==> src/rtl/down_counter_ld_pkg.sv <==
// down_counter_ld_pkg
// Shared definitions for the ROMix iteration counters: the default counter
// width (so the up and down counters agree on N), the down counter's state
// encoding, and a small helper used when a new count is loaded.
// Optional feature macro used by down_counter_ld: DOWN_COUNTER_LD_AUTORELOAD_EN.

package down_counter_ld_pkg;

    // Width shared with the free-running up counter; N = 2**DEFAULT_SIZE.
    localparam int DEFAULT_SIZE = 5;

    // Raw state codes; 2'd3 is unused and treated as illegal.
    localparam logic [1:0] ST_IDLE  = 2'd0;
    localparam logic [1:0] ST_COUNT = 2'd1;
    localparam logic [1:0] ST_DONE  = 2'd2;

    typedef enum logic [1:0] {
        IDLE  = ST_IDLE,
        COUNT = ST_COUNT,
        DONE  = ST_DONE
    } state_t;

    // A zero-length run finishes immediately; anything else starts counting.
    function automatic state_t load_target(input logic load_is_zero);
        return load_is_zero ? DONE : COUNT;
    endfunction

endpackage

==> src/rtl/down_counter_ld_if.sv <==
// down_counter_ld_if
// Control/status bundle between the ROMix controller (master) and the
// iteration down counter (slave). Clock and reset are kept as plain ports
// on the modules.

interface down_counter_ld_if #(
    parameter int SIZE = down_counter_ld_pkg::DEFAULT_SIZE
);

    logic            load;
    logic [SIZE-1:0] load_val;
    logic            en;
    logic [SIZE-1:0] out;
    logic            zero;
    logic            busy;
    logic            done;

    // Controller side: issues loads and decrement requests, watches status.
    modport master (
        output load,
        output load_val,
        output en,
        input  out,
        input  zero,
        input  busy,
        input  done
    );

    // Counter side.
    modport slave (
        input  load,
        input  load_val,
        input  en,
        output out,
        output zero,
        output busy,
        output done
    );

endinterface

==> src/rtl/down_counter_ld.sv <==
// down_counter_ld
// Loadable down counter that tracks the remaining iterations of the ROMix
// read/mix pass. A load starts a run, each en steps the count down by one,
// and reaching zero produces a single registered done pulse. The count never
// wraps below zero. A load always wins over en in the same cycle, and a load
// during a run restarts it without a done pulse.
//
// Optional feature: define DOWN_COUNTER_LD_AUTORELOAD_EN to keep a shadow copy
// of the last loaded value and reload it at terminal count instead of
// stopping; done then pulses once per period while busy stays high, and only
// a load of zero (or reset) ends the run.

module down_counter_ld
    import down_counter_ld_pkg::*;
#(
    parameter int SIZE = DEFAULT_SIZE
) (
    input  logic              clk,
    input  logic              RST_N,
    down_counter_ld_if.slave  bus
);

    localparam logic [SIZE-1:0] ONE = {{(SIZE-1){1'b0}}, 1'b1};

    state_t          state_q;
    logic [SIZE-1:0] count_q;

`ifdef DOWN_COUNTER_LD_AUTORELOAD_EN
    logic [SIZE-1:0] shadow_q;
    logic            reload_pulse_q;

    // Remember the most recent load value so a finished period can restart.
    always_ff @(posedge clk or negedge RST_N) begin
        if (!RST_N) begin
            shadow_q <= '0;
        end else if (bus.load) begin
            shadow_q <= bus.load_val;
        end
    end
`endif

    // State and count update: load first, then decrement, then hold.
    always_ff @(posedge clk or negedge RST_N) begin
        if (!RST_N) begin
            state_q <= IDLE;
            count_q <= '0;
`ifdef DOWN_COUNTER_LD_AUTORELOAD_EN
            reload_pulse_q <= 1'b0;
`endif
        end else begin
`ifdef DOWN_COUNTER_LD_AUTORELOAD_EN
            reload_pulse_q <= 1'b0;
`endif
            case (state_q)
                IDLE, DONE: begin
                    if (bus.load) begin
                        count_q <= bus.load_val;
                        state_q <= load_target(bus.load_val == '0);
                    end else begin
                        state_q <= IDLE;
                    end
                end

                COUNT: begin
                    if (bus.load) begin
                        count_q <= bus.load_val;
                        state_q <= load_target(bus.load_val == '0);
                    end else if (bus.en && (count_q != '0)) begin
                        if (count_q == ONE) begin
`ifdef DOWN_COUNTER_LD_AUTORELOAD_EN
                            count_q        <= shadow_q;
                            reload_pulse_q <= 1'b1;
`else
                            count_q <= '0;
                            state_q <= DONE;
`endif
                        end else begin
                            count_q <= count_q - ONE;
                        end
                    end
                end

                default: begin
                    state_q <= IDLE;
                    count_q <= '0;
                end
            endcase
        end
    end

    // Status decoded straight from registers so it is glitch-free.
    assign bus.out  = count_q;
    assign bus.zero = (count_q == '0);
    assign bus.busy = (state_q == COUNT);
`ifdef DOWN_COUNTER_LD_AUTORELOAD_EN
    assign bus.done = (state_q == DONE) || reload_pulse_q;
`else
    assign bus.done = (state_q == DONE);
`endif

endmodule

==> src/flat_wrapper.sv <==
// flat-port wrapper written by rule: the top's interface ports become plain ports
module down_counter_ld_flat import down_counter_ld_pkg::*;
#(
    parameter int SIZE = DEFAULT_SIZE
)
  (clk, RST_N, bus_load, bus_load_val, bus_en, bus_out, bus_zero, bus_busy, bus_done);
  down_counter_ld_if #(.SIZE(SIZE)) bus_i ();
  input  logic clk;
  input  logic RST_N;
  input wire logic [$bits(bus_i.load)-1:0] bus_load;
  input wire logic [$bits(bus_i.load_val)-1:0] bus_load_val;
  input wire logic [$bits(bus_i.en)-1:0] bus_en;
  output wire logic [$bits(bus_i.out)-1:0] bus_out;
  output wire logic [$bits(bus_i.zero)-1:0] bus_zero;
  output wire logic [$bits(bus_i.busy)-1:0] bus_busy;
  output wire logic [$bits(bus_i.done)-1:0] bus_done;
  assign bus_i.load = bus_load;
  assign bus_i.load_val = bus_load_val;
  assign bus_i.en = bus_en;
  assign bus_out = bus_i.out;
  assign bus_zero = bus_i.zero;
  assign bus_busy = bus_i.busy;
  assign bus_done = bus_i.done;
  down_counter_ld #(.SIZE(SIZE)) u_core (.clk(clk), .RST_N(RST_N), .bus(bus_i));
endmodule
==> config.mk <==
export PLATFORM = ihp-sg13g2
export DESIGN_NAME = down_counter_ld_flat
export DESIGN_NICKNAME = d
export VERILOG_FILES = /design/src/rtl/down_counter_ld_pkg.sv /design/src/rtl/down_counter_ld_if.sv /design/src/rtl/down_counter_ld.sv /design/src/flat_wrapper.sv
export SDC_FILE = /design/constraint.sdc
export NUM_CORES = 1
export LEC_CHECK = 0
export BUFFER_PORTS_ARGS = -buffer_cell sg13g2_buf_4
export CAP_MARGIN = 20
export CORE_AREA = 20 20 83 86
export CTS_CLUSTER_SIZE = 7
export DETAILED_ROUTE_END_ITERATION = 7
export DIE_AREA = 0 0 103 106
export HOLD_SLACK_MARGIN = 0.12
export SLEW_MARGIN = 20
export SYNTH_ARGS = -nofsm -noshare
export SYNTH_HDL_FRONTEND = slang
export SYNTH_SLANG_ARGS = --single-unit
==> constraint.sdc <==
create_clock -name clk -period 0.8 [get_ports clk]
set_clock_uncertainty 0.1 [all_clocks]
set_input_delay 0.08 -clock clk [delete_from_list [all_inputs] [get_ports clk]]
set_output_delay 0.08 -clock clk [all_outputs]
set_load 0.02 [all_outputs]
# After elaboration in Yosys (flattened, before gate mapping)
# Index checks and enable logic that the tools add are counted.
[op_classes]
addsub = 1
multipliers = 0
n_div = 0
magnitude_cmp = 0
eq_ne = 6
shift = 0
muxes = 11
bitwise = 0
n_reduce_logical = 8
[op_table]
columns = ["cell", "n"]
rows = [
  ["$mux W5", 4],
  ["$logic_not A5 Y1", 2],
  ["$mux W2", 5],
  ["$pmux W5 S2", 1],
  ["$ne A3 B2 Y1 const B", 2],
  ["$eq A5 B1 Y1 const B", 1],
  ["$reduce_bool A5 Y1", 1],
  ["$sub A5 B1 Y5 const B", 1],
  ["$pmux W2 S2", 1],
  ["$reduce_and A2 Y1", 2],
  ["$eq A2 B1 Y1 const B", 1],
  ["$eq A2 B2 Y1 const B", 1],
  ["$logic_not A2 Y1", 1],
  ["$ne A2 B2 Y1 const B", 1],
  ["$reduce_or A2 Y1", 1],
  ["$logic_and A1 B1 Y1", 1],
]
[totals]
register_bits = 7
latchBits = 0
ram_bits = 0
romBits = 0
input_bits = 9
output_inout_bits = 8
wordCells = 28
mem_count = 0

# Logic depth before layout (Yosys ltp)
[logic_depth]
depth_word = 5
depth_mapped = 5
ltp_nobuf = 4

# Worst setup path after synthesis
# No wires, ideal clock.
[synth_path]
path_kind = "register to register"
start = "register u_core.count_q[2], in the netlist u_core.bus.out[2]"
end = "register u_core.count_q[4], in the netlist u_core.bus.out[4]"
setup_ns = 0.126
t_arrival_ns = 0.663
t_required_ns = 0.574
path_slack_ns = -0.089
stages_incl_launch_ff = 5
path_buffers = 0
synth_period_minus_slack_ns = 0.889
cell_sequence = "dfrbpq_1 > or4_1 > a21oi_1 > nor3_1 > nor3_2"
[synth_between]
elab_chain_cells = 5
elab_cells_between_ends = 10
classes_between = "1 x add/sub; 2 x eq/ne; 4 x mux; 3 x reduce/logical"
[synth_rtl]
columns = ["element", "line_no", "text"]
rows = [
  ["start, declared", "down_counter_ld.sv:26", "logic [SIZE-1:0] count_q;"],
  ["start signal, assigned", "down_counter_ld.sv:57", "count_q <= bus.load_val;"],
  ["start signal, assigned", "down_counter_ld.sv:66", "count_q <= bus.load_val;"],
  ["start signal, assigned", "down_counter_ld.sv:78", "count_q <= count_q - ONE;"],
  ["$sub A5 B1 Y5 / $eq A5 B1 Y1 (equally long branches)", "down_counter_ld.sv:78, down_counter_ld.sv:69", ""],
  ["$mux W5", "down_counter_ld.sv:69", "if (count_q == ONE) begin"],
  ["$mux W5", "down_counter_ld.sv:68", "end else if (bus.en && (count_q != '0)) begin"],
  ["$mux W5", "down_counter_ld.sv:65", "if (bus.load) begin"],
  ["$pmux W5 S2", "down_counter_ld.sv:54", "case (state_q)"],
]
# Parallel ways exist; a longest one is shown, timed or not. The select of a mux whose other input is x is not followed.
# A chain may end at the register's enable or synchronous reset.

# Final worst setup path
[layout_path]
start = "register u_core.count_q[1], in the netlist u_core.bus.out[1]"
end = "register u_core.count_q[2], in the netlist u_core.bus.out[2]"
# The elaborated chain is that of the path after synthesis.

==> summary.md <==
When the netlist entered floorplanning its net count stood at 74. For this design the top-level I/O count stands at 17. Critical path's top delay family: flip-flops. Before CTS, the worst setup slack after placement is -57.4 ps. Port buffering added 16 buffers.

From synthesis to final layout, the design area changed by 70.3%. For the clock network fraction of design power, the log shows 13.4%. The transition at the pin with the smallest max-transition slack was 143 ps; the post-synthesis sequential area ratio was 37.7%.

In this run the register-to-register setup slack is -80 ps. Summing the areas of all and, or, nand and nor instances in the mapped netlist gives 38.3% of the synthesized area. The total power divided by cell area was 770 mW/mm².

In this run the critical register-to-register path is captured at u_core.bus.out[2]$_DFFE_PN0P_. After layout, the design draws a total of 1190 µW. Well tap count: 0. The run gives 1090 µm as the sum of Metal3 wire segment lengths after detailed routing. Entering global routing, the biggest net connects 8 pins.

The buffer levels on the longest clock path came out at 2. Die area: 0.0109 mm². The element type at the critical path start is a flop.

Traced cell by cell, the critical path runs through nor2_2 -> buf_2 -> buf_1 -> a221oi_1 -> a21oi_1 -> o21ai_1. Global routing consumed, on the Metal3 layer, 5.10% of the routing resources. The initial utilization of the core area, before any placement, comes to 24.1%. The Metal4 wirelength from detailed routing is 101 µm, and the first-pass GRT wire length is 4130 µm. The routed length per placed instance came out at 23.7 µm. The portion of synthesized area spent on multiplexers is 0%.

A synthesized cell averages 14.0 µm². The worst hold slack is 70.6 ps. In this run the critical register-to-register path is launched from u_core.bus.out[1]$_DFFE_PN0P_. Net switching is 27.1% of the power. IR analysis of the VDD net gives a maximum drop of 4.84 mV. The max-fanout violation count was 0; the clock period minus final worst setup slack was 879 ps.

The first routing iteration left 54 violations. In this run the most critical hold path is launched from bus_load_val[3]. Category of the most critical setup path: flop to flop.

For the number of buffers added by the clock tree synthesis step, the log shows 3. For the worst setup path, the data required time is 740 ps. The number of distinct library cell variants in the gate-level netlist after synthesis was 22; the number of global-route vias before repair was 639. The number of warnings issued by yosys is 1. The run finished, with violations left. CTS placed an instance of buf_2 at the clock tree root. After global routing, the most crowded layer is Metal2.

The largest single stage delay on the critical path is 200 ps. In the final routing, the length of wire on Metal2 measures 1540 µm. Clock-pin slew was measured on the worst setup and hold paths at 50 ps.

dfrbpq_1 takes more of the synthesized area than any other cell. After technology mapping, the gate count stands at 65. The tools report the placer's final routability congestion estimate as 0.509. Setup-violating endpoint count in the final report: 10.

Global routing used 0% of the available Metal4 tracks. The number of antenna repair diodes was 0. The logs give 0.148 µW for the leakage power total and 4 for the number of iterations in the first detailed-routing pass.

Once detail routing completed, the nets flagged for antenna violations numbered 0. The number of vias per cell was 5.69; the total half-perimeter wirelength after legalization and detailed placement was 1920 µm. After synthesis, the largest family of logic cells by area is simple AND/OR/NAND/NOR gates. For the part of the total power dissipated in sequential elements, the log shows 48.9%. The tools report the type of destination of the critical path as a flop.

The worst pin sits at a relative slew slack of 94.3%. The die boundary width was 103 µm; the register bit total from synthesis was 7. The final reports fail on negative setup slack. For this run the aggregate overflow at the end of global routing stands at 0. Worst min-delay path endpoint: u_core.bus.out[3]$_DFFE_PN0P_. The tools report the aggregate routed wire length as 2730 µm. Combinational cells account for 37.8% of the total power. Cell with the largest stage delay on the worst path: dfrbpq_2. The max-slew violation total from the final report is 0, and the number of cells traversed by the worst hold path is 3. For the number of antenna violations at the first check in global routing, the log shows 0. Combined global-route utilization of all metal layers: 3.56%. By area the synthesized netlist is led by dfrbpq_1, o21ai_1, a221oi_1. The H-tree level count is 1. Summed over its instances, the top area cell type makes up 37.7% of the synthesized netlist area. In this run the worst setup path begins at u_core.bus.out[1]$_DFFE_PN0P_. Of the cells placed in the final design, the portion with a size suffix greater than 1 is 40.9%. The total net switching power was 323 µW; the later-pin clock latency in the skew report was 150 ps.

The internal portion of the total power is 869 µW. The initialized floorplan defines 16 standard-cell rows. For the worst setup path, the data arrival time is 820 ps. The compound-cell area share of the yosys netlist is 18.0%, and the standard cell core area is 0.00377 mm².

The floorplan step set the die height to 106 µm. The minimum setup slack in the final design is -79.2 ps, and the final count of hold timing violations is 0. Number of buffer and inverter instances along the worst setup path: 2. The count of hold-fix buffers inserted at cts was 4; the xor-xnor portion of the synthesized cell area was 0%. TritonCTS built the clock tree. The part of the cycle the worst path needs was 110%. The residual DRC count was 0. The clock net in this run drives a total of 7 sinks. Static timing analysis puts the maximum clock frequency at 1140 MHz. Type of the worst min-delay path: primary input to flop.

For this block, the via count after detailed routing is 654. In the global route stage, Metal2 resource usage came out at 9.89%. For the total of max-cap violations, the log shows 0. Final layout net count: 125. The logic depth of the worst register-to-register path works out to 6.

The cell area that synthesis handed to floorplanning was 909 µm². Setup repair after global routing could not meet its margin everywhere. The biggest fanout along the worst timing path works out to 4.
==> cells in the mapped netlist (all sizes together) <==
library cell	instances
a21oi	4
nand3	3
dfrbpq	7
and4	1
nand3b	1
o21ai	8
and2	4
nand2b	3
nor2	6
inv	4
nand2	5
buf	2
nor2b	4
nor3	5
a22oi	1
or4	2
or2	2
a221oi	3
==> area by class of cell <==
type                       instances  area, µm²
fill                             257       2230
timing repair buffer              48        581
multi-input combinational         52        555
sequential                         7        356
clock buffer                       3       27.2
inverter                           4       23.6
clock inverter                     1       5.44
==> layout by cell type (no fill, tap or decap) <==
master         instances
and4_1                 1
nor2_1                 3
a221oi_1               3
nand3_1                3
nand2_2                3
buf_2                  5
a21oi_2                2
nand2b_1               3
nor3_1                 2
or2_1                  2
nor2_2                 3
buf_1                 23
nor2b_1                2
nor3_2                 3
inv_2                  1
nand3b_1               1
inv_1                  4
buf_4                 13
o21ai_1                8
buf_8                  6
a21oi_1                2
dlygate4sd3_1          4
or4_1                  2
a22oi_1                1
and2_1                 2
dfrbpq_2               7
and2_2                 2
nand2_1                2
nor2b_2                2
==> worst max path at each step <==
stage / endpoint / slack (ps) / cells past startpoint
after floorplan: u_core.bus.out[4]$_DFFE_PN0P_ / -30 / 4
after global placement: u_core.bus.out[1]$_DFFE_PN0P_ / -40 / 4
after detailed placement: u_core.bus.out[3]$_DFFE_PN0P_ / -60 / 3
after CTS: u_core.bus.out[2]$_DFFE_PN0P_ / -80 / 6
after global routing: u_core.bus.out[2]$_DFFE_PN0P_ / -140 / 6
final: u_core.bus.out[2]$_DFFE_PN0P_ / -80 / 6
==> power by group through the flow <==
| stage | Combinational [µW] | Sequential (µW) | Clock (µW) |
|---|---|---|---|
| 5_1_grt | 486 | 590 | 180 |
| 2_1_floorplan | 141 | 609 | 0 |
| 3_5_place_dp | 348 | 586 | 0 |
| 4_1_cts | 418 | 582 | 161 |
| 6_report | 450 | 583 | 159 |
| 3_3_place_gp | 342 | 583 | 0 |
==> stage by stage <==
step | utilization (%) | instances | cell area, µm² | TNS (ps)
after floorplan | - | 65 | 920 | -73.2
after global placement | 33.8 | 100 | 1270 | -199
after detailed placement | 33.8 | 100 | 1270 | -298
after CTS | 39.5 | 113 | 1490 | -528
after global routing | 41.0 | 115 | 1550 | -1100
final | 41.0 | 115 | 1550 | -589
==> routing by layer <==
metal / vias to the layer above / part of all wire (%)
Metal3: 19 / 40
Metal4: 0 / 3.7
Metal5: - / 0
Metal1: 334 / -
Metal2: 301 / 56
==> worst min-delay path: stages <==
cell and delay, ps:
buf_4 70, a221oi_1 70, o21ai_1 40
==> timing repair <==
action | 4_1_cts | 5_1_grt
pin swaps | 8 | 3
hold endpoints to repair | 13 | 4
setup endpoints to repair | 10 | 11
resized for setup | 14 | 8
setup buffers | 5 | 2
==> kinds of logic after synthesis <==
group / count (synthesis)
flops: 7
simple gates: 36
compound gates: 16
buf+inv: 6
==> flip-flops by register name, summed over array words and instances, names as in the netlist <==
name,cells
u_core.bus.out,5
u_core.state_q,2
No activity file was read; power rests on OpenSTA's default activity.
